This design was run with modified .lib files in place of the original ASAP7 PDK's. Gate delays, capacitances and power were changed (see the excerpt below), so these are not the results of the original ASAP7. The PDK's .lef, .gds and wire RC files are unchanged.

`src/rtl/led_step_controller.sv`:
```
// Step-pulse source for the LED chaser: debounces pause/step/dir buttons and
// produces a one-cycle advance strobe, free-running or single-stepped.
module led_step_controller #(
  parameter logic [23:0] BASE_COUNT      = 24'd10_000_000,
  parameter logic [15:0] DEBOUNCE_CYCLES = 16'd50_000
) (
  input  logic       clk,
  input  logic       reset,
  input  logic       btn_pause_raw,
  input  logic       btn_step_raw,
  input  logic       btn_dir_raw,
  input  logic [1:0] rate_sel,
  output logic       step_pulse,
  output logic       step_dir,
  output logic       running
);

  localparam int unsigned NB    = 3;
  localparam int unsigned CNT_W = 24;
  localparam int unsigned DEB_W = 16;
  localparam int unsigned BTN_PAUSE = 0;
  localparam int unsigned BTN_STEP  = 1;
  localparam int unsigned BTN_DIR   = 2;
  localparam logic [DEB_W-1:0] DEB_LAST = DEBOUNCE_CYCLES - DEB_W'(1);

  typedef enum logic [1:0] {
    ST_RUN    = 2'd0,
    ST_PAUSED = 2'd1,
    ST_STEP   = 2'd2
  } state_e;

  logic [NB-1:0]             raw_c;
  logic [NB-1:0]             sync1_q, sync2_q;
  logic [NB-1:0]             deb_q, deb_d, deb_prev_q;
  logic [NB-1:0][DEB_W-1:0]  deb_cnt_q, deb_cnt_d;
  logic [NB-1:0]             press_c;

  state_e                    state_q;
  logic [CNT_W-1:0]          cnt_q;
  logic [CNT_W-1:0]          period_last_c;
  logic                      terminal_c;
  logic                      step_pulse_q, dir_q, running_q;

  assign raw_c = {btn_dir_raw, btn_step_raw, btn_pause_raw};

  // Debounce: the level changes only after DEBOUNCE_CYCLES consecutive disagreeing samples.
  always_comb begin
    deb_d     = deb_q;
    deb_cnt_d = deb_cnt_q;
    for (int i = 0; i < NB; i++) begin
      if (sync2_q[i] == deb_q[i]) begin
        deb_cnt_d[i] = '0;
      end else if (deb_cnt_q[i] == DEB_LAST) begin
        deb_cnt_d[i] = '0;
        deb_d[i]     = sync2_q[i];
      end else begin
        deb_cnt_d[i] = deb_cnt_q[i] + DEB_W'(1);
      end
    end
  end

  always_ff @(posedge clk) begin
    if (reset) begin
      sync1_q    <= '0;
      sync2_q    <= '0;
      deb_q      <= '0;
      deb_prev_q <= '0;
      deb_cnt_q  <= '0;
    end else begin
      sync1_q    <= raw_c;
      sync2_q    <= sync1_q;
      deb_q      <= deb_d;
      deb_prev_q <= deb_q;
      deb_cnt_q  <= deb_cnt_d;
    end
  end

  // Press event on the rising edge of the debounced level only.
  assign press_c = deb_q & ~deb_prev_q;

  // ">=" lets a switch to a shorter period fire immediately instead of wrapping.
  assign period_last_c = (BASE_COUNT >> rate_sel) - CNT_W'(1);
  assign terminal_c    = (cnt_q >= period_last_c) && !step_pulse_q;

  always_ff @(posedge clk) begin
    if (reset) begin
      state_q      <= ST_RUN;
      cnt_q        <= '0;
      step_pulse_q <= 1'b0;
      dir_q        <= 1'b0;
      running_q    <= 1'b1;
    end else begin
      step_pulse_q <= 1'b0;
      if (press_c[BTN_DIR]) begin
        dir_q <= ~dir_q;
      end
      case (state_q)
        ST_RUN: begin
          if (terminal_c) begin
            cnt_q        <= '0;
            step_pulse_q <= 1'b1;
          end else begin
            cnt_q <= cnt_q + CNT_W'(1);
          end
          if (press_c[BTN_PAUSE]) begin
            state_q   <= ST_PAUSED;
            running_q <= 1'b0;
          end
        end
        ST_PAUSED: begin
          // Pause beats step; a step right behind a final run pulse is dropped.
          if (press_c[BTN_PAUSE]) begin
            state_q   <= ST_RUN;
            running_q <= 1'b1;
            cnt_q     <= '0;
          end else if (press_c[BTN_STEP] && !step_pulse_q) begin
            state_q      <= ST_STEP;
            step_pulse_q <= 1'b1;
          end
        end
        ST_STEP: begin
          state_q <= ST_PAUSED;
        end
        default: begin
          state_q   <= ST_RUN;
          running_q <= 1'b1;
          cnt_q     <= '0;
        end
      endcase
    end
  end

  assign step_pulse = step_pulse_q;
  assign step_dir   = dir_q;
  assign running    = running_q;

endmodule

```
`config.mk`:
```
export PLATFORM = asap7
export DESIGN_NAME = led_step_controller
export DESIGN_NICKNAME = d
export VERILOG_FILES = /design/src/rtl/led_step_controller.sv
export SDC_FILE = /design/constraint.sdc
export NUM_CORES = 1
export LEC_CHECK = 0
export ABC_AREA = 1
export ABC_CLOCK_PERIOD_IN_PS = 525
export BC_NLDM_LIB_FILES = /design/modified/asap7sc7p5t_AO_RVT_FF_nldm_211120.lib /design/modified/asap7sc7p5t_INVBUF_RVT_FF_nldm_220122.lib /design/modified/asap7sc7p5t_OA_RVT_FF_nldm_211120.lib /design/modified/asap7sc7p5t_SIMPLE_RVT_FF_nldm_211120.lib /design/modified/asap7sc7p5t_SEQ_RVT_FF_nldm_220123.lib
export BUFFER_PORTS_ARGS = -buffer_cell BUFx2_ASAP7_75t_R
export CORE_AREA = 1 1 12.6 12.8
export CORNER = BC
export DETAILED_ROUTE_END_ITERATION = 10
export DIE_AREA = 0 0 13.6 13.8
export HOLD_SLACK_MARGIN = 10.0
export PLACE_DENSITY = 0.78
export SETUP_SLACK_MARGIN = 50.0
export SLEW_MARGIN = 5
export SYNTH_ARGS = -nofsm -noshare
export SYNTH_HDL_FRONTEND = slang
export SYNTH_SLANG_ARGS = --single-unit
export TNS_END_PERCENT = 30
```
`constraint.sdc`:
```
# times in ps, capacitances in fF
create_clock -name clk -period 525 [get_ports clk]
set_clock_uncertainty 20 [all_clocks]
set_input_delay 26.25 -clock clk [delete_from_list [all_inputs] [get_ports clk]]
set_output_delay 26.25 -clock clk [all_outputs]
set_load 2 [all_outputs]
```
`asap7_excerpts/config.mk`:
```
# Some lines of asap7/config.mk
# A value set with ?= is a default, which the design's own settings replace.
export DONT_USE_CELLS          = *x1p*_ASAP7* *xp*_ASAP7*
export DONT_USE_CELLS          += SDF* ICG*
export PLACE_DENSITY ?= 0.60
export MIN_ROUTING_LAYER       ?= M2
export MIN_CLK_ROUTING_LAYER   ?= M4
export MAX_ROUTING_LAYER       ?= M7
```
`asap7_excerpts/tech.lef`:
```
# Some lines of asap7/lef/asap7_tech_1x_201209.lef
LAYER M2
  TYPE ROUTING ;
  DIRECTION HORIZONTAL ;
  WIDTH 0.018 ;
  PITCH 0.045 0.036 ;
END M2
LAYER M3
  TYPE ROUTING ;
  DIRECTION VERTICAL ;
  PITCH 0.036 ;
  WIDTH 0.018 ;
END M3
LAYER M4
  TYPE ROUTING ;
  DIRECTION HORIZONTAL ;
  PITCH 0.048 ;
  WIDTH 0.024 ;
END M4
LAYER M5
  TYPE ROUTING ;
  DIRECTION VERTICAL ;
  PITCH 0.048 ;
  WIDTH 0.024 ;
END M5
LAYER M6
  TYPE ROUTING ;
  DIRECTION HORIZONTAL ;
  PITCH 0.064 ;
  WIDTH 0.032 ;
END M6
LAYER M7
  TYPE ROUTING ;
  DIRECTION VERTICAL ;
  PITCH 0.064 ;
  WIDTH 0.032 ;
  TYPE ROUTING ;
  DIRECTION VERTICAL ;
END M7
# Some lines of asap7/lef/asap7sc7p5t_28_R_1x_220121a.lef
SITE asap7sc7p5t
  CLASS CORE ;
  SIZE 0.054 BY 0.270 ;
END asap7sc7p5t
```
`asap7_excerpts/setRC.tcl`:
```
# Some lines of asap7/setRC.tcl
# kohm/um and fF/um, for estimates until the routed wires are extracted.
set_layer_rc -layer M2 -resistance 4.62311E-02 -capacitance 1.84542E-01
set_layer_rc -layer M3 -resistance 3.63251E-02 -capacitance 1.53955E-01
set_layer_rc -layer M4 -resistance 2.03083E-02 -capacitance 1.89434E-01
set_layer_rc -layer M5 -resistance 1.93005E-02 -capacitance 1.71593E-01
set_layer_rc -layer M6 -resistance 1.18619E-02 -capacitance 1.76146E-01
set_layer_rc -layer M7 -resistance 1.25311E-02 -capacitance 1.47030E-01
set_wire_rc -signal -resistance 3.23151E-02 -capacitance 1.73323E-01
set_wire_rc -clock -resistance 5.13971E-02 -capacitance 1.44549E-01
```
`asap7_excerpts/modified/cells.lib`:
```
/* modified .lib (not the original values) */
/* Excerpt of the modified library that the flow read. Cells: for some kinds of gate, the type with
   the most total area after synthesis of the first run. Some cells of the worst setup path after
   layout of the first run are included. Some of that path's arcs have their delay table, with only
   the index points near the path's slews and loads. Of an arc's conditions, only those that set its
   delay on the path are kept. Further tables are examples, with their first few index points only.
   Units and nominal conditions, the same in each file, are given once. Other cells, attributes and
   tables are omitted. */
/* /design/modified/asap7sc7p5t_AO_RVT_FF_nldm_211120.lib (modified) */
library (asap7sc7p5t_AO_RVT_FF_nldm_211120) {
  delay_model : table_lookup;
  capacitive_load_unit (1,ff);
  leakage_power_unit : "1pW";
  time_unit : "1ps";
  voltage_unit : "1V";
  nom_voltage : 0.77;
  lu_table_template (delay_template_7x7_x1) {
    variable_1 : input_net_transition;
    variable_2 : total_output_net_capacitance;
  }
  power_lut_template (power_template_7x7_x1) {
    variable_1 : input_transition_time;
    variable_2 : total_output_net_capacitance;
  }
  cell (AO21x1_ASAP7_75t_R) {
    area : 0.08748;
    leakage_power () {
      value : 47.5688;
    }
    pin (Y) {
      direction : output;
      function : "(A1 * A2) + (B)";
      max_capacitance : 46.08;
      internal_power () {
        related_pin : "B";
        when : "(!A1 * !A2)";
        rise_power (power_template_7x7_x1) {
          index_1 ("5, 10");
          index_2 ("0.72, 1.44");
          values ( \
            "0.170651, 0.17868", \
            "0.162457, 0.169063" \
          );
        }
      }
    }
    pin (A1) {
      direction : input;
      capacitance : 0.77501;
      rise_capacitance : 0.77501;
      fall_capacitance : 0.764496;
    }
    pin (A2) {
      direction : input;
      capacitance : 0.792716;
      rise_capacitance : 0.792716;
      fall_capacitance : 0.792501;
    }
    pin (B) {
      direction : input;
      capacitance : 0.793079;
      rise_capacitance : 0.783523;
      fall_capacitance : 0.793079;
    }
  }
  cell (AOI21x1_ASAP7_75t_R) {
    area : 0.11664;
    pin (Y) {
      direction : output;
      function : "(!A1 * !B) + (!A2 * !B)";
      max_capacitance : 23.04;
      timing () {
        related_pin : "B";
        timing_sense : negative_unate;
        timing_type : combinational;
        when : "(A1 * !A2)";
        cell_fall (delay_template_7x7_x1) {
          index_1 ("5, 10, 20");
          index_2 ("0.36, 0.72, 1.44");
          values ( \
            "2.78703, 3.2258, 4.06382", \
            "3.44556, 4.02296, 5.03567", \
            "4.29658, 5.06974, 6.38197" \
          );
        }
      }
    }
    pin (A1) {
      direction : input;
      capacitance : 1.54974;
      rise_capacitance : 1.5291;
      fall_capacitance : 1.54974;
    }
    pin (A2) {
      direction : input;
      capacitance : 1.36221;
      rise_capacitance : 1.36105;
      fall_capacitance : 1.36221;
    }
    pin (B) {
      direction : input;
      capacitance : 1.55202;
      rise_capacitance : 1.55202;
      fall_capacitance : 1.54891;
    }
  }
}
/* /design/modified/asap7sc7p5t_INVBUF_RVT_FF_nldm_220122.lib (modified) */
library (asap7sc7p5t_INVBUF_RVT_FF_nldm_211120) {
  lu_table_template (delay_template_7x7_x1) {
    variable_1 : input_net_transition;
    variable_2 : total_output_net_capacitance;
  }
  cell (BUFx2_ASAP7_75t_R) {
    area : 0.0729;
    leakage_power () {
      value : 43.4893;
    }
    pin (Y) {
      direction : output;
      function : "A";
      max_capacitance : 92.16;
      timing () {
        related_pin : "A";
        timing_sense : positive_unate;
        timing_type : combinational;
        cell_rise (delay_template_7x7_x1) {
          index_1 ("5, 10");
          index_2 ("1.44, 2.88");
          values ( \
            "9.49642, 11.2079", \
            "10.6375, 12.3446" \
          );
        }
      }
    }
    pin (A) {
      direction : input;
      capacitance : 0.530879;
      rise_capacitance : 0.530879;
      fall_capacitance : 0.53057;
    }
  }
  cell (INVx1_ASAP7_75t_R) {
    area : 0.04374;
    leakage_power () {
      value : 27.0714;
    }
    pin (Y) {
      direction : output;
      function : "!A";
      max_capacitance : 46.08;
    }
    pin (A) {
      direction : input;
      capacitance : 0.923017;
      rise_capacitance : 0.922965;
      fall_capacitance : 0.923017;
    }
  }
  cell (INVx2_ASAP7_75t_R) {
    area : 0.05832;
    pin (Y) {
      direction : output;
      function : "!A";
      max_capacitance : 92.16;
      timing () {
        related_pin : "A";
        timing_sense : negative_unate;
        timing_type : combinational;
        cell_rise (delay_template_7x7_x1) {
          index_1 ("20, 40");
          index_2 ("11.52, 23.04");
          values ( \
            "26.5199, 43.5562", \
            "34.288, 51.6463" \
          );
        }
      }
    }
    pin (A) {
      direction : input;
      capacitance : 1.78261;
      rise_capacitance : 1.78131;
      fall_capacitance : 1.78261;
    }
  }
}
/* /design/modified/asap7sc7p5t_OA_RVT_FF_nldm_211120.lib (modified) */
library (asap7sc7p5t_OA_RVT_FF_nldm_211120) {
  lu_table_template (delay_template_7x7_x1) {
    variable_1 : input_net_transition;
    variable_2 : total_output_net_capacitance;
  }
  cell (OA21x2_ASAP7_75t_R) {
    area : 0.10206;
    pin (Y) {
      direction : output;
      function : "(A1 * B) + (A2 * B)";
      max_capacitance : 92.16;
      timing () {
        related_pin : "A1";
        timing_sense : positive_unate;
        timing_type : combinational;
        cell_rise (delay_template_7x7_x1) {
          index_1 ("40, 80, 160");
          index_2 ("1.44, 2.88, 5.76");
          values ( \
            "29.3123, 32.4471, 37.787", \
            "35.9666, 39.144, 44.4376", \
            "44.4877, 47.928, 53.4035" \
          );
        }
      }
    }
    pin (A1) {
      direction : input;
      capacitance : 0.77913;
      rise_capacitance : 0.768751;
      fall_capacitance : 0.77913;
    }
    pin (A2) {
      direction : input;
      capacitance : 0.817097;
      rise_capacitance : 0.817097;
      fall_capacitance : 0.81701;
    }
    pin (B) {
      direction : input;
      capacitance : 0.801764;
      rise_capacitance : 0.801764;
      fall_capacitance : 0.792858;
    }
  }
  cell (OAI21x1_ASAP7_75t_R) {
    area : 0.11664;
    leakage_power () {
      value : 75.0912;
    }
    pin (Y) {
      direction : output;
      function : "(!A1 * !A2) + (!B)";
      max_capacitance : 46.08;
    }
    pin (A1) {
      direction : input;
      capacitance : 1.5614;
      rise_capacitance : 1.5614;
      fall_capacitance : 1.5434;
    }
    pin (A2) {
      direction : input;
      capacitance : 1.35944;
      rise_capacitance : 1.35779;
      fall_capacitance : 1.35944;
    }
    pin (B) {
      direction : input;
      capacitance : 1.7374;
      rise_capacitance : 1.73662;
      fall_capacitance : 1.7374;
    }
  }
}
/* /design/modified/asap7sc7p5t_SIMPLE_RVT_FF_nldm_211120.lib (modified) */
library (asap7sc7p5t_SIMPLE_RVT_FF_nldm_250407) {
  lu_table_template (delay_template_7x7) {
    variable_1 : input_net_transition;
    variable_2 : total_output_net_capacitance;
  }
  power_lut_template (power_template_7x7) {
    variable_1 : input_transition_time;
    variable_2 : total_output_net_capacitance;
  }
  cell (AND3x1_ASAP7_75t_R) {
    area : 0.08748;
    cell_leakage_power : 36.7549;
    leakage_power () {
      value : 36.7549;
    }
    pin (Y) {
      direction : output;
      function : "(A * B * C)";
      max_capacitance : 46.08;
      timing () {
        related_pin : "A";
        timing_sense : positive_unate;
        timing_type : combinational;
        cell_rise (delay_template_7x7) {
          index_1 ("5, 10");
          index_2 ("0.72, 1.44, 2.88");
          values ( \
            "10.262, 11.9299, 14.7778", \
            "11.0801, 12.7387, 15.5822" \
          );
        }
      }
      internal_power () {
        related_pin : "C";
        rise_power (power_template_7x7) {
          index_1 ("5, 10");
          index_2 ("0.72, 1.44");
          values ( \
            "0.420065, 0.431472", \
            "0.407679, 0.418963" \
          );
        }
      }
    }
    pin (A) {
      direction : input;
      capacitance : 0.836252;
      rise_capacitance : 0.8351;
      fall_capacitance : 0.836252;
    }
    pin (B) {
      direction : input;
      capacitance : 0.783932;
      rise_capacitance : 0.783932;
      fall_capacitance : 0.769633;
    }
    pin (C) {
      direction : input;
      capacitance : 0.826134;
      rise_capacitance : 0.826134;
      fall_capacitance : 0.810852;
    }
  }
  cell (MAJx2_ASAP7_75t_R) {
    area : 0.13122;
    cell_leakage_power : 76.7821;
    leakage_power () {
      value : 76.7821;
    }
    pin (Y) {
      direction : output;
      function : "(A * B) + (A * C) + (B * C)";
      max_capacitance : 92.16;
      timing () {
        related_pin : "A";
        timing_sense : positive_unate;
        timing_type : combinational;
        cell_rise (delay_template_7x7) {
          index_1 ("5, 10");
          index_2 ("1.44, 2.88");
          values ( \
            "14.5688, 16.8228", \
            "15.835, 18.0856" \
          );
        }
      }
    }
    pin (A) {
      direction : input;
      capacitance : 0.653488;
      rise_capacitance : 0.653488;
      fall_capacitance : 0.653185;
    }
    pin (B) {
      direction : input;
      capacitance : 1.23819;
      rise_capacitance : 1.22725;
      fall_capacitance : 1.23819;
    }
    pin (C) {
      direction : input;
      capacitance : 1.06629;
      rise_capacitance : 1.06376;
      fall_capacitance : 1.06629;
    }
  }
  cell (NAND2x1_ASAP7_75t_R) {
    area : 0.08748;
    cell_leakage_power : 71.5623;
    leakage_power () {
      value : 71.5623;
    }
    pin (Y) {
      direction : output;
      function : "(!A) + (!B)";
      max_capacitance : 46.08;
      timing () {
        related_pin : "B";
        timing_sense : negative_unate;
        timing_type : combinational;
        cell_rise (delay_template_7x7) {
          index_1 ("10, 20, 40");
          index_2 ("0.72, 1.44");
          values ( \
            "7.95995, 10.1147", \
            "10.2471, 13.0968", \
            "13.5963, 17.3298" \
          );
        }
      }
    }
    pin (A) {
      direction : input;
      capacitance : 1.33794;
      rise_capacitance : 1.33794;
      fall_capacitance : 1.29618;
    }
    pin (B) {
      direction : input;
      capacitance : 1.33988;
      rise_capacitance : 1.33789;
      fall_capacitance : 1.33988;
    }
  }
  cell (NOR2x1_ASAP7_75t_R) {
    area : 0.08748;
    cell_leakage_power : 27.065;
    leakage_power () {
      value : 27.065;
    }
    pin (Y) {
      direction : output;
      function : "(!A * !B)";
      max_capacitance : 46.08;
      timing () {
        related_pin : "A";
        timing_sense : negative_unate;
        timing_type : combinational;
        cell_fall (delay_template_7x7) {
          index_1 ("20, 40");
          index_2 ("0.72, 1.44");
          values ( \
            "10.5531, 12.7917", \
            "13.5844, 16.5303" \
          );
        }
      }
    }
    pin (A) {
      direction : input;
      capacitance : 1.26375;
      rise_capacitance : 1.22119;
      fall_capacitance : 1.26375;
    }
    pin (B) {
      direction : input;
      capacitance : 1.28086;
      rise_capacitance : 1.28086;
      fall_capacitance : 1.27859;
    }
  }
  cell (OR3x1_ASAP7_75t_R) {
    area : 0.08748;
    cell_leakage_power : 70.6225;
    leakage_power () {
      value : 70.6225;
    }
    pin (Y) {
      direction : output;
      function : "(A) + (B) + (C)";
      max_capacitance : 46.08;
      timing () {
        related_pin : "A";
        timing_sense : positive_unate;
        timing_type : combinational;
        cell_rise (delay_template_7x7) {
          index_1 ("5, 10, 20");
          index_2 ("0.72, 1.44");
          values ( \
            "7.68886, 9.2909", \
            "8.77199, 10.3761", \
            "10.2515, 11.8786" \
          );
        }
      }
    }
    pin (A) {
      direction : input;
      capacitance : 0.764823;
      rise_capacitance : 0.764823;
      fall_capacitance : 0.763386;
    }
    pin (B) {
      direction : input;
      capacitance : 0.717429;
      rise_capacitance : 0.703708;
      fall_capacitance : 0.717429;
    }
    pin (C) {
      direction : input;
      capacitance : 0.756134;
      rise_capacitance : 0.740801;
      fall_capacitance : 0.756134;
    }
  }
  cell (XOR2x2_ASAP7_75t_R) {
    area : 0.16038;
    cell_leakage_power : 173.492;
    leakage_power () {
      value : 173.492;
    }
    pin (Y) {
      direction : output;
      function : "(A * !B) + (!A * B)";
      max_capacitance : 92.16;
      timing () {
        related_pin : "A";
        timing_sense : non_unate;
        timing_type : combinational;
        cell_rise (delay_template_7x7) {
          index_1 ("5, 10, 20");
          index_2 ("1.44, 2.88");
          values ( \
            "17.1338, 19.0513", \
            "18.2221, 20.1427", \
            "20.1149, 22.0372" \
          );
        }
      }
    }
    pin (A) {
      direction : input;
      capacitance : 0.876327;
      rise_capacitance : 0.808473;
      fall_capacitance : 0.876327;
    }
    pin (B) {
      direction : input;
      capacitance : 0.951931;
      rise_capacitance : 0.951931;
      fall_capacitance : 0.946176;
    }
  }
}
/* /design/modified/asap7sc7p5t_SEQ_RVT_FF_nldm_220123.lib (modified) */
library (asap7sc7p5t_SEQ_RVT_FF_nldm_220123) {
  lu_table_template (delay_template_7x7) {
    variable_1 : input_net_transition;
    variable_2 : total_output_net_capacitance;
  }
  power_lut_template (passive_power_template_7x1) {
    variable_1 : input_transition_time;
  }
  cell (DFFHQNx1_ASAP7_75t_R) {
    area : 0.2916;
    leakage_power () {
      value : 144.67;
    }
    pin (QN) {
      direction : output;
      function : "IQN";
      max_capacitance : 46.08;
      timing () {
        related_pin : "CLK";
        timing_sense : non_unate;
        timing_type : rising_edge;
        cell_rise (delay_template_7x7) {
          index_1 ("10, 20, 40");
          index_2 ("2.88, 5.76, 11.52");
          values ( \
            "45.8351, 55.3377, 71.9479", \
            "48.5375, 58.0204, 74.6156", \
            "52.3959, 61.8776, 78.4727" \
          );
        }
      }
    }
    pin (CLK) {
      direction : input;
      capacitance : 0.673393;
      rise_capacitance : 0.667509;
      fall_capacitance : 0.673393;
      internal_power () {
        when : "(!D * !QN)";
        fall_power (passive_power_template_7x1) {
          index_1 ("5, 10");
          values ( \
            "1.08031, 1.07159" \
          );
        }
      }
    }
    pin (D) {
      direction : input;
      capacitance : 0.801542;
      rise_capacitance : 0.801542;
      fall_capacitance : 0.79884;
    }
    ff (IQN,IQNN) {
      clocked_on : "CLK";
      next_state : "!D";
    }
  }
}
```
# results with the modified .lib
## Word-level counts from Yosys, hierarchy flattened

Index checks and enable logic that the tools add are counted.

| storage, ports and cells | value |
|---|---|
| register bits | 89 |
| output and inout bits | 3 |
| logic and storage cells | 66 |
| input port bits | 7 |

| cells by class | value |
|---|---|
| multiplexer cells | 14 |
| $lt $le $gt $ge | 1 |
| add/sub/neg operators | 5 |
| equality and inequality tests | 11 |
| reduce and logical (&&, ||, !) cells | 13 |
| bitwise gates (word level) | 7 |
| shifts and indexed selects | 1 |

Operators with widths:

| operator | number |
|---|---|
| $pmux W24 S3 | 1 |
| $add A16 B1 Y16 const B | 3 |
| $eq A16 B16 Y1 const B | 3 |
| $mux W24 | 2 |
| $add A24 B1 Y24 const B | 1 |
| $ge A24 B24 Y1 | 1 |
| $shr A24 B2 Y24 const A | 1 |
| $sub A24 B1 Y24 const B | 1 |
| $reduce_and A2 Y1 | 5 |
| $reduce_or A3 Y1 | 3 |
| $mux W2 | 3 |
| $pmux W2 S3 | 1 |
| $mux W1 | 5 |
| $not A1 Y1 | 5 |
| $ne A2 B2 Y1 const B | 2 |
| $and A3 B3 Y3 | 1 |
| $eq A1 B1 Y1 | 3 |
| $ne A3 B3 Y1 const B | 1 |
| $not A3 Y3 | 1 |
| $pmux W1 S3 | 1 |
| $reduce_and A3 Y1 | 1 |
| $eq A2 B1 Y1 const B | 1 |
| $eq A2 B2 Y1 const B | 1 |
| $logic_and A1 B1 Y1 | 2 |
| other kinds (3) | 3 |

## Logic depth before layout (Yosys ltp)

Gate-level depths: netlist of the first run.

| depth | value |
|---|---|
| depth after elaboration | 6 |
| mapped depth | 13 |
| gate-level depth less buffers | 10 |

## Least setup slack after synthesis of the first run

No wires, ideal clock.

| timing | value |
|---|---|
| kind | flip-flop to flip-flop |
| start point | register deb_cnt_q[16] in the netlist's numbering |
| end point | register deb_cnt_q[29] in the netlist's numbering |
| cell stages (with the launch flop) | 10 |
| arrival | 176.9 ps |
| path buffers | 1 |
| setup time | 15.6 ps |
| path slack | 312.5 ps |
| path through | DFFHQNx1 -> INVx1 -> AND3x1 -> AND3x1 -> AND3x1 -> AND3x1 -> AND4x1 -> BUFx3 -> AO21x1 -> AND3x1 |

| between the ends | value |
|---|---|
| cells in the longest elaborated chain, start to end | 2 |

RTL lines:

| item | line | source |
|---|---|---|
| from (decl) | 35 | `logic [NB-1:0][DEB_W-1:0] deb_cnt_q, deb_cnt_d;` |
| from (signal assigned) | 74 | `deb_cnt_q <= deb_cnt_d;` |
| branches (longest 2 deep; another with $add A16 B1 Y16) | -- |  |

Several ways; the timed one is not identified.
A chain may end at the register's enable or synchronous reset.

## Worst setup path in the final report of the first run

| timing | value |
|---|---|
| start point | register deb_q[0] |
| end point | register cnt_q[1] |

| between the ends | value |
|---|---|
| cells in the longest elaborated chain, start to end | 3 |

RTL lines:

| item | line | source |
|---|---|---|
| from (decl) | 34 | `logic [NB-1:0] deb_q, deb_d, deb_prev_q;` |
| from (signal assigned) | 66 | `deb_q <= '0;` |
| from (signal assigned) | 72 | `deb_q <= deb_d;` |
| $and A3 B3 Y3 | 79 | `assign press_c = deb_q & ~deb_prev_q;` |
| $ne A2 B2 Y1 (no line) | -- |  |
| $reduce_and A2 Y1 (no line) | -- |  |
| to (signal assigned) | 103 | `cnt_q <= cnt_q + CNT_W'(1);` |
| to (decl) | 39 | `logic [CNT_W-1:0] cnt_q;` |

No other way between the ends.

## The excerpt's cells in the synthesized netlist of the first run

Cells by type:

| cell type | number | total area (um^2) |
|---|---|---|
| DFFHQNx1 | 89 | 25.952 |
| AND3x1 | 71 | 6.211 |
| AO21x1 | 65 | 5.686 |
| INVx1 | 97 | 4.243 |
| AOI21x1 | 36 | 4.199 |
| NOR2x1 | 43 | 3.762 |
| XOR2x2 | 21 | 3.368 |
| NAND2x1 | 35 | 3.062 |
| BUFx2 | 15 | 1.094 |
| OR3x1 | 11 | 0.962 |
| OAI21x1 | 6 | 0.700 |
| OA21x2 | 6 | 0.612 |
| INVx2 | 4 | 0.233 |
| MAJx2 | 1 | 0.131 |
| other types (24) | 102 | 11.912 |
| all cells | 602 | 72.127 |

## Worst setup path after layout of the first run, arc by arc

Loads are pin plus wire capacitance. Wire resistance can move a delay away from a plain table lookup.

| start of the path | value |
|---|---|
| kind | flip-flop to flip-flop |
| clock arrival at the launching flip-flop | 36.4 ps |

Arcs:

| cell type | timing arc | edges | input wire delay (ps) | slew at the input (ps) | load (fF) | cell delay (ps) | arrival at the output (ps) |
|---|---|---|---|---|---|---|---|
| DFFHQNx1 | CLK -> QN | rise -> rise | 0.0 | 19.3 | 4.63 | 54.0 | 90.4 |
| INVx1 | A -> Y | rise -> fall | 0.1 | 38.5 | 2.58 | 19.3 | 109.8 |
| AO21x1 | A1 -> Y | fall -> fall | 0.2 | 24.7 | 4.42 | 18.0 | 128.0 |
| AO21x1 | A1 -> Y | fall -> fall | 0.2 | 16.2 | 11.31 | 26.4 | 154.6 |
| INVx2 | A -> Y | fall -> rise | 0.7 | 38.4 | 20.39 | 45.5 | 200.8 |
| OA21x2 | A1 -> Y | rise -> rise | 0.5 | 78.4 | 1.64 | 36.1 | 237.4 |
| AOI21x1 | B -> Y | rise -> fall | 0.1 | 13.1 | 1.36 | 5.3 | 242.8 |
| NAND2x1 | B -> Y | fall -> rise | 0.1 | 11.2 | 1.37 | 10.2 | 253.1 |
| NOR2x1 | A -> Y | rise -> fall | 0.1 | 25.8 | 0.88 | 12.0 | 265.2 |

| end of the path | value |
|---|---|
| arrival | 265.2 ps |
| required time | 539.2 ps |
| path slack | 274.0 ps |

# results with the modified .lib
==> results of run 1 <==
==> worst max-delay path, stage by stage, from the launching register on <==
cell      delay (ps)
DFFHQNx1          54
INVx1             19
AO21x1            18
AO21x1            26
INVx2             45
OA21x2            36
AOI21x1            5
NAND2x1           10
NOR2x1            12
==> where the power goes <==
group | switching [mW] | internal [mW]
combinational | 0.0183 | 0.0160
sequential | 0.00211 | 0.379
clock | 0.109 | 0.0800
==> timing repair <==
action | 4_1_cts | 5_1_grt
hold endpoints to repair | 24 | 0
setup buffers | 0 | 0
gates resized for setup | 0 | 0
hold buffers | 19 | 0
==> synthesized netlist by cell type <==
cell type / count
AOI22x1: 1
AND4x1: 9
INVx1: 97
OAI21x1: 6
OR4x1: 1
XOR2x2: 21
AND3x1: 71
AND5x1: 6
AO21x1: 65
BUFx2: 15
NAND2x1: 35
AND2x4: 1
AO31x2: 1
XNOR2x2: 4
OR2x2: 2
AOI21x1: 36
NAND3x1: 2
BUFx3: 4
DFFHQNx1: 89
AO211x2: 2
AND2x2: 42
OA21x2: 6
AND3x2: 1
AO22x1: 1
INVx2: 4
BUFx12f: 1
NAND2x2: 1
BUFx6f: 1
OA211x2: 2
INVx3: 2
MAJx2: 1
AOI211x1: 7
AO221x1: 1
XOR2x1: 3
NOR2x2: 6
OR3x1: 11
NOR2x1: 43
AO21x2: 1
==> metal layers <==
metal | wire length (µm) | vias up | part of all wire [%] | global-route usage [%]
M6 | 0 | 0 | 0 | 0
M1 | - | 1988 | - | -
M7 | 0 | - | 0 | 0
M3 | 558 | 162 | 51 | 15.5
M2 | 445 | 2540 | 41 | 16.8
M4 | 54 | 20 | 5.0 | 1.40
M5 | 25 | 0 | 2.3 | 2.66
==> cells by family (layout without fill, tap and decap cells) <==
family | after synthesis | count (layout) | share of synthesized area (%)
DFF | 89 | 89 | 36.0
and+or+nand+nor | 231 | 231 | 29.3
xor gates and xnor gates | 28 | 28 | 6.29
buffers and inverters | 124 | 148 | 8.98
adders and majority gates | 1 | 1 | 0.182
AOI/OAI and AO/OA | 129 | 129 | 19.2
==> per-stage QoR <==
step / cell area (µm²) / worst slack, ps / util, %
floorplan: 72.1 / 312 / -
global placement: 73.4 / 244 / 54.7
detailed placement: 73.8 / 243 / 55.0
CTS: 76.9 / 275 / 57.3
global route: 76.9 / 266 / 57.3
finish: 76.9 / 274 / 57.3
==> layout make-up <==
cell class / count / area share (%)
Tap cell: 86 / 3.26
Timing Repair Buffer: 29 / 3.07
Clock buffer: 13 / 1.95
Clock inverter: 3 / 0.379
Multi-Input combinational cell: 389 / 51.6
Inverter: 103 / 6.01
Sequential cell: 89 / 33.7
==> placed cells by master, fill, tap and decap left out, types with 3 or more instances in the layout <==
cell type  synthesis  final
OAI21x1            6      6
BUFx5              0      3
DFFHQNx1          89     89
XOR2x1             3      3
BUFx4              0      9
OA21x2             6      6
NOR2x2             6      6
XNOR2x2            4      4
NOR2x1            43     43
AND2x2            42     42
AOI211x1           7      7
AOI21x1           36     36
INVx1             97     97
AND3x1            71     71
AO21x1            65     65
XOR2x2            21     21
NAND2x1           35     35
INVx2              4      4
AND4x1             9      9
OR3x1             11     11
BUFx2             15     28
AND5x1             6      6
==> sequential cells by signal, indices dropped and copies added (netlist names) <==
signal	flops
sync2_q	3
state_q	2
deb_prev_q	3
cnt_q	24
running	1
step_dir	1
step_pulse	1
deb_cnt_q	48
deb_q	3
sync1_q	3
==> final timing paths <==
check	to	slack [ps]
setup reg to reg	cnt_q[1]	274
setup / recovery	cnt_q[1]	274
hold / removal	cnt_q[23]	13
hold reg to reg	sync2_q[1]	14
==> impl_results.md, run 1 <==
- DRT Pass-1 Iters: 4
- Worst-Margin Slew: 79.2 ps
- Layout cell share with drive strength beyond 1: 22.7%
- Final Power: 604 µW
- Die W: 13.6 µm
- Fillers: 698
- Routed vias: 4710
- Seq. cell area: 26.0 µm²
- Final #Nets: 628
- Critical Path Source: deb_q[0]
- Hold crit path type: in2reg
- Initial Util: 53.8%
- Yosys warning count: 1
- Crit Path Class: reg2reg
- Setup crit end kind: flip-flop
- Main area contributors after synthesis: DFFHQNx1, AND3x1, AO21x1
- Vias in the first global route: 4449
- Hold Path Depth: 5
- IO Count: 10
- Status: finished, final reports clean
- Crit Path Max Fanout: 14
- Synth Cell Area: 72.1 µm²
- Maximum vdd ir drop: 0.00349 V
- Sequential element share of the synthesized area: 36.0%
- Max-Cap Viols: 0
- HPWL after DPL: 824 µm
- Leak: 38.5 nW
- Startpoint Class: flip-flop
- Vias per inst: 6.62
- Top cell type's share of synthesized area: 36.0%
- Min-delay src: reset
- Clock Tree Root: BUFx4
- #FFs+latches synth: 89
- Hold slack: 13.0 ps
- Gpl congestion: 0.546
- DRC: 0
- Critical path arrival: 265 ps
- Area of the multi-input gates: 39.7 µm²
- Overall Global Routing Usage: 7.46%
- Diodes inserted: 0
- First-pass GRT wire length: 1.86 mm
- Clock Latency Late Sink: 37 ps
- Library cells used by synthesis: 38
- Highest clock rate: 3980 MHz
- TritonCTS clock tree: built
- Grt ovf: 0
- WL per Instance: 1.52 µm
- Reg2reg start: deb_q[0]
- Antenna Nets Post-Route: 0
- Mapped Cells: 602
- CTS sink count: 89
- H-tree depth: 3
- Core Area: 134 µm²
- Post-Layout Cell Count: 712
- Setup TNS: 0 ps
- FF-to-FF path depth: 8
- PD cells: 7850 mW/mm²
- Yosys top cell by area: DFFHQNx1
- Tmin final: 251 ps
- Relative slew slack: 75.2%
- Die area: 188 µm²
- Period utilization: 47.8%
- Average cell area after synthesis: 0.120 µm²
- Final setup fails: 0
- CTS buffer count: 9
- Count of buffers from port buffering: 9
- Detailed-route wire length: 1.08 mm
- DR iter-0 viols: 78
- Row cnt: 43
- Count of final hold-check violations: 0
- Chip height: 13.8 µm
- Largest net degree at the start of global routing: 18
- Max clock buf depth: 2
- Layout area overhead: 6.67%
- Inst Count DP: 677
- RSZ-0062 raised after global routing: no
- Reg clk slew, reported paths: 19 ps
- Crit path required time: 539 ps
- Synth Net Count: 609
- Slew Limit Fails: 0
Note: power is estimated with default switching activity, not from simulation.
==> inputs of run 2 (changes only) <==
--- a/config.mk
+++ b/config.mk
@@ -6,7 +6,7 @@
 export NUM_CORES = 1
 export LEC_CHECK = 0
 export ABC_AREA = 1
-export ABC_CLOCK_PERIOD_IN_PS = 525
+export ABC_CLOCK_PERIOD_IN_PS = 250
 export BC_NLDM_LIB_FILES = /design/modified/asap7sc7p5t_AO_RVT_FF_nldm_211120.lib /design/modified/asap7sc7p5t_INVBUF_RVT_FF_nldm_220122.lib /design/modified/asap7sc7p5t_OA_RVT_FF_nldm_211120.lib /design/modified/asap7sc7p5t_SIMPLE_RVT_FF_nldm_211120.lib /design/modified/asap7sc7p5t_SEQ_RVT_FF_nldm_220123.lib
 export BUFFER_PORTS_ARGS = -buffer_cell BUFx2_ASAP7_75t_R
 export CORE_AREA = 1 1 12.6 12.8
==> constraint.sdc (replaced) <==
# times in ps, capacitances in fF
create_clock -name clk -period 250 [get_ports clk]
set_clock_uncertainty 20 [all_clocks]
set_input_delay 12.5 -clock clk [delete_from_list [all_inputs] [get_ports clk]]
set_output_delay 12.5 -clock clk [all_outputs]
set_load 2 [all_outputs]
# results with the modified .lib
==> impl_results.md, run 2 (synthesis results as in run 1) <==
- Die area: 188 µm² (unchanged)
- Reg2reg setup slack: 47 ps (-227 ps)
- Highest clock rate: 4940 MHz (+24%)
- Largest regs: deb_cnt_q x48, cnt_q x24
- Chip height: 13.8 µm (unchanged)
- Count of buffers from port buffering: 9 (unchanged)
- PD cells: 14800 mW/mm² (+88%)
- Min-delay src: sync1_q[1]
- Largest net degree at the start of global routing: 27 (+9)
- Vias per inst: 6.44 (-2.6%)
- CP cell instances: INVx2 -> AND3x1 -> AND2x2 -> AND3x2 -> AND3x2 -> AND2x2 -> XOR2x2 -> OR3x1 -> AOI21x1
- Setup crit end kind: flip-flop
- Crit path largest cell delay: 47 ps (-7 ps)
- Die W: 13.6 µm (unchanged)
- Final #Nets: 695 (+11%)
- CP delay by family, top: simple AND/OR/NAND/NOR gates
- Startpoint Class: flip-flop
- Max FFs per register: 48 (unchanged)
- Clock Latency Late Sink: 38 ps (about the same)
- Worst-Margin Slew: 76.0 ps (-3.25 ps)
- Commonest cells after routing, fill and taps aside: INVx1, DFFHQNx1, AO21x1
- DR iter-0 viols: 65 (-17%)
- CTS buffer count: 9 (unchanged)
- Routed vias: 5019 (+6.6%)
- RSZ-0062 raised after global routing: yes
- First-pass GRT wire length: 1.98 mm (+6.8%)
- WL per Instance: 1.52 µm (about the same)
- Switching share of power: 23.1% (+1.8 points)
- Reg2reg start: cnt_q[5]
- DRC: 0 (unchanged)
- Critical path arrival: 210 ps (-55 ps)
- Tmin final: 203 ps (-48.5 ps)
- Gpl congestion: 0.537 (-1.8%)
- Maximum vdd ir drop: 0.00606 V (+74%)
- HPWL after DPL: 835 µm (+1.3%)
- CP bufs+invs: 1 (-1)
- Overall Global Routing Usage: 7.92% (+0.45 points)
- Reg clk slew, reported paths: 19 ps (about the same)
- Most flops, register: deb_cnt_q
- Setup WS post-layout: 47.5 ps (-227 ps)
- CP max stage cell: DFFHQNx1
- TritonCTS clock tree: built
- Power share of the sequential group: 65.0% (+1.9 points)
- Grt ovf: 0 (unchanged)
- Setup TNS: 0 ps (unchanged)
- Core Area: 134 µm² (unchanged)
- Vias in the first global route: 4745 (+6.7%)
- Leak: 43.2 nW (+12%)
- Final core occ: 62.1% (+4.7 points)
- Hold slack: 14.9 ps (+1.85 ps)
- Row cnt: 43 (unchanged)
- Fillers: 674 (-3.4%)
- Clock Power Share: 28.3% (-2.9 points)
- Crit Path Class: reg2reg
- Critical Path Source: cnt_q[5]
- Combinational power share: 6.7% (+1.0 points)
- Setup WS pre-CTS: 18.7 ps (-225 ps)
- Max clock buf depth: 2 (unchanged)
- Max-Cap Viols: 0 (unchanged)
- Count of final hold-check violations: 0 (unchanged)
- Crit Path Max Fanout: 5 (-9)
- Initial Util: 53.8% (unchanged)
- Antenna Nets Post-Route: 0 (unchanged)
- Final setup fails: 0 (unchanged)
- Status: finished, final reports clean
- CTS sink count: 89 (unchanged)
- Layout cell share with drive strength beyond 1: 35.8% (+13 points)
- Diodes inserted: 0 (unchanged)
- Period utilization: 81.0% (+33 points)
- Relative slew slack: 76.3% (+1.0 points)
- Final Power: 1.23 mW (+100%)
- Hold crit path type: reg2reg
- Commonest non-fill, non-tap cell in the layout: INVx1
- Clock Tree Root: BUFx4
- Slew Limit Fails: 0 (unchanged)
- Layout area overhead: 15.5%
- Crit path required time: 257 ps (-282 ps)
- H-tree depth: 3 (unchanged)
- Switch Pwr: 284 µW (+120%)
- DRT Pass-1 Iters: 3 (-1)
- IO Count: 10 (unchanged)
- Cell internal pwr: 945 µW (+99%)
- Detailed-route wire length: 1.19 mm (+9.5%)
## run 2: cell types whose count changed in the layout (fill, tap and decap cells not counted), sizes merged
cell | previous run | this run
BUF | 42 | 105
INV | 106 | 110
## run 2: worst paths after layout
check,to,cells after the start
max reg2reg,cnt_q[18],9
min,sync2_q[1],1
min reg2reg,sync2_q[1],1
max,cnt_q[18],9
## run 2: worst reg2reg max path: stages, from the launching register on
cell,delay (ps)
DFFHQNx1,47
INVx2,17
AND3x1,16
AND2x2,12
AND3x2,17
AND3x2,18
AND2x2,10
XOR2x2,13
OR3x1,17
AOI21x1,6
## run 2: repair_timing
item | 4_1_cts | 5_1_grt
pin swaps | 1 | 2
gates resized for setup | 20 | 7
hold buffers | 26 | 1
setup buffers | 25 | 24
endpoints found under the setup margin | 38 | 39
hold endpoints to repair | 50 | 1
## run 2: metrics by stage
step                cell area, µm²  cells
floorplan                     73.0    602
global placement              75.2    687
detailed placement            75.2    687
CTS                           81.0    754
global route                  83.3    779
finish                        83.3    779
## run 2: area by class of cell
type	instances	area [µm²]	area share (%)
multi-input combinational	389	40.4	48.5
sequential	89	26.1	31.3
timing repair buffer	96	7.93	9.52
inverter	103	4.90	5.88
tap	86	2.51	3.01
clock buffer	9	0.919	1.10
clock inverter	7	0.539	0.648
## run 2: power by group through the flow
stage	registers, mW	logic (mW)	clock network (mW)
floorplan	0.829	0.0633	0
global placement	0.830	0.0679	0
detailed placement	0.830	0.0685	0
CTS	0.800	0.0811	0.351
global route	0.799	0.0852	0.365
finish	0.799	0.0822	0.348
## run 2: metal layers
layer	global-route usage (%)	up-vias	routed length, µm
M3	17.4	185	640
M2	17.0	2685	450
M1	-	2122	-
M5	2.11	0	23
M7	0	-	0
M4	1.79	27	72
M6	0	0	0
==> inputs of run 3 (changes only) <==
--- a/config.mk
+++ b/config.mk
@@ -6,7 +6,7 @@
 export NUM_CORES = 1
 export LEC_CHECK = 0
 export ABC_AREA = 1
-export ABC_CLOCK_PERIOD_IN_PS = 250
+export ABC_CLOCK_PERIOD_IN_PS = 170
 export BC_NLDM_LIB_FILES = /design/modified/asap7sc7p5t_AO_RVT_FF_nldm_211120.lib /design/modified/asap7sc7p5t_INVBUF_RVT_FF_nldm_220122.lib /design/modified/asap7sc7p5t_OA_RVT_FF_nldm_211120.lib /design/modified/asap7sc7p5t_SIMPLE_RVT_FF_nldm_211120.lib /design/modified/asap7sc7p5t_SEQ_RVT_FF_nldm_220123.lib
 export BUFFER_PORTS_ARGS = -buffer_cell BUFx2_ASAP7_75t_R
 export CORE_AREA = 1 1 12.6 12.8
@@ -14,7 +14,7 @@
 export DETAILED_ROUTE_END_ITERATION = 10
 export DIE_AREA = 0 0 13.6 13.8
 export HOLD_SLACK_MARGIN = 10.0
-export PLACE_DENSITY = 0.78
+export PLACE_DENSITY = 0.8
 export SETUP_SLACK_MARGIN = 50.0
 export SLEW_MARGIN = 5
 export SYNTH_ARGS = -nofsm -noshare
==> constraint.sdc (replaced) <==
# times in ps, capacitances in fF
create_clock -name clk -period 170 [get_ports clk]
set_clock_uncertainty 20 [all_clocks]
set_input_delay 8.5 -clock clk [delete_from_list [all_inputs] [get_ports clk]]
set_output_delay 8.5 -clock clk [all_outputs]
set_load 2 [all_outputs]
# results with the modified .lib
==> impl_results.md, run 3 (synthesis results as in run 1) <==
- Final Power: 1.88 mW (+53%)
- Failing checks: negative setup slack
- Reg clk slew, reported paths: 20 ps (about the same)
- DRT Pass-1 Iters: 4 (+1)
- Highest clock rate: 5300 MHz (+7.4%)
- Die area: 188 µm² (unchanged)
- Gpl congestion: 0.539 (+0.54%)
- Final core occ: 72.9% (+11 points)
- Max FFs per register: 48 (unchanged)
- Clock Latency Late Sink: 38 ps (about the same)
- CP max stage cell: DFFHQNx1
- Overall Global Routing Usage: 9.79% (+1.9 points)
- Critical path arrival: 196 ps (-14 ps)
- FF-to-FF path depth: 11 (+2)
- Largest regs: deb_cnt_q x48, cnt_q x24
- Reg2reg setup slack: -19 ps (-66 ps)
- Crit path largest cell delay: 44 ps (-2 ps)
- CTS sink count: 89 (unchanged)
- CP bufs+invs: 2 (+1)
- Worst setup endpoint: cnt_q[11]
- Tmin final: 189 ps (-13.9 ps)
- Routed vias: 5722 (+14%)
- CP delay by family, top: compound AO/OA/AOI/OAI gates
- Diodes inserted: 0 (unchanged)
- Setup TNS: -501 ps (-501 ps)
- PD cells: 19200 mW/mm² (+30%)
- M3 Wirelength: 819 µm (+28%)
- WL per Instance: 1.63 µm (+7.1%)
- Status: finished with violations
- Worst-Margin Slew: 56.7 ps (-19.3 ps)
- Layout cell share with drive strength beyond 1: 47.3% (+11 points)
- Critical Path Source: cnt_q[19]
- Reg2reg end: cnt_q[11]
- Crit Path Class: reg2reg
- Max clock buf depth: 2 (unchanged)
- HPWL after DPL: 1.07 mm (+28%)
- Vias per inst: 6.29 (-2.3%)
- Largest net degree at the start of global routing: 16 (-41%)
- Setup WS post-layout: -18.6 ps (-66.1 ps)
- Vias in the first global route: 5603 (+18%)
- Commonest cells after routing, fill and taps aside: BUFx3, DFFHQNx1, INVx1
- TritonCTS clock tree: built
- CP cell instances: INVx1 -> AND2x2 -> AOI21x1 -> NOR2x1 -> AO21x1 -> AO21x1 -> AOI21x1 -> AOI21x1 -> BUFx6f -> OR3x1 -> AOI21x1
- Relative slew slack: 82.3% (+6.0 points)
- Hold slack: 11.0 ps (-3.84 ps)
- Crit Path Max Fanout: 6 (+1)
- Max-Cap Viols: 0 (unchanged)
- Core Area: 134 µm² (unchanged)
- Reg2reg start: cnt_q[19]
- Commonest non-fill, non-tap cell in the layout: BUFx3
- Most flops, register: deb_cnt_q
- DRT M2 WL: 537 µm (+19%)
- M4 wire length: 109 µm (+51%)
- Slew Limit Fails: 0 (unchanged)
- Detailed-route wire length: 1.48 mm (+25%)
- CTS buffer count: 9 (unchanged)
- Hold crit path type: in2reg
- Initial Util: 53.8% (unchanged)
- RSZ-0062 raised after global routing: yes
- Grt ovf: 0 (unchanged)
- Count of buffers from port buffering: 9 (unchanged)
- Antenna Nets Post-Route: 0 (unchanged)
- Leak: 52.8 nW (+22%)
- Final setup fails: 45 (+45)
- Fillers: 580 (-14%)
- Cell depth of the worst setup path: 11 (+2)
- Post-Layout Cell Count: 909 (+17%)
- Min-delay src: reset
- Count of final hold-check violations: 0 (unchanged)
- Row cnt: 43 (unchanged)
- Chip height: 13.8 µm (unchanged)
- Crit path required time: 177 ps (-80 ps)
- Hold Path Depth: 8 (+7)
- Maximum vdd ir drop: 0.00888 V (+46%)
- Final #Nets: 825 (+19%)
- Clock Tree Root: BUFx4
- Layout area overhead: 35.6%
- Die W: 13.6 µm (unchanged)
- Setup crit end kind: flip-flop
- Startpoint Class: flip-flop
- DR iter-0 viols: 110 (+69%)
- Period utilization: 111% (+30 points)
- Inst Count DP: 851 (+24%)
- DRC: 0 (unchanged)
- First-pass GRT wire length: 2.43 mm (+23%)
- IO Count: 10 (unchanged)
- Crit-path most repeated cell: AOI21x1
- H-tree depth: 3 (unchanged)
## run 3: changes by cell type in the layout (fill, tap and decap cells not counted), sizes merged
cell / before / now
INV: 110 / 109
BUF: 105 / 236
## run 3: timing repair
item                                    4_1_cts  5_1_grt
setup buffers                                 6        5
resized for setup                            35       15
endpoints found under the hold margin        46        0
gates cloned                                  0        1
endpoints found under the setup margin       83       83
pin swaps                                    28       24
hold buffers                                 30        0
## run 3: power by group
group / internal (mW) / leakage, nW / switching, mW / total (mW)
logic: 0.0743 / 38.0 / 0.0664 / 0.141
clock network: 0.201 / 0.768 / 0.364 / 0.565
registers: 1.17 / 14.0 / 0.00477 / 1.17
total: 1.44 / 52.8 / 0.435 / 1.88
## run 3: layer usage
metal	part of all wire (%)	global-route usage (%)
M7	0	0
M6	0	0
M5	1.1	1.80
M4	7.3	1.68
M3	55	22.5
M2	36	20.9
## run 3: tightest hold or removal path: cells and delay by family
kind | cells | cell delay (ps)
buffers and inverters | 6 | 56
AO/OA/AOI/OAI | 2 | 12
## run 3: through the flow
step           setup WS [ps]  area [µm²]
2_1_floorplan          -33.9        74.0
3_3_place_gp           -17.0        91.1
3_5_place_dp           -18.6        91.1
4_1_cts                -15.3        96.6
5_1_grt                -24.1        97.8
6_report               -18.6        97.8
## run 3: layout make-up
class	instances	area [µm²]	share of cell area [%]
Timing Repair Buffer	226	20.3	20.7
Inverter	103	5.03	5.14
Clock inverter	6	0.510	0.522
Multi-Input combinational cell	389	42.4	43.3
Sequential cell	89	26.0	26.5
Clock buffer	10	1.15	1.18
Tap cell	86	2.51	2.56
## run 3: how the worst min path moves through the flow
stage,endpoint,slack [ps]
CTS,cnt_q[10],11
finish,cnt_q[10],11
detailed placement,sync1_q[0],-5
floorplan,sync1_q[0],-14
global route,cnt_q[10],12
global placement,sync1_q[0],-5
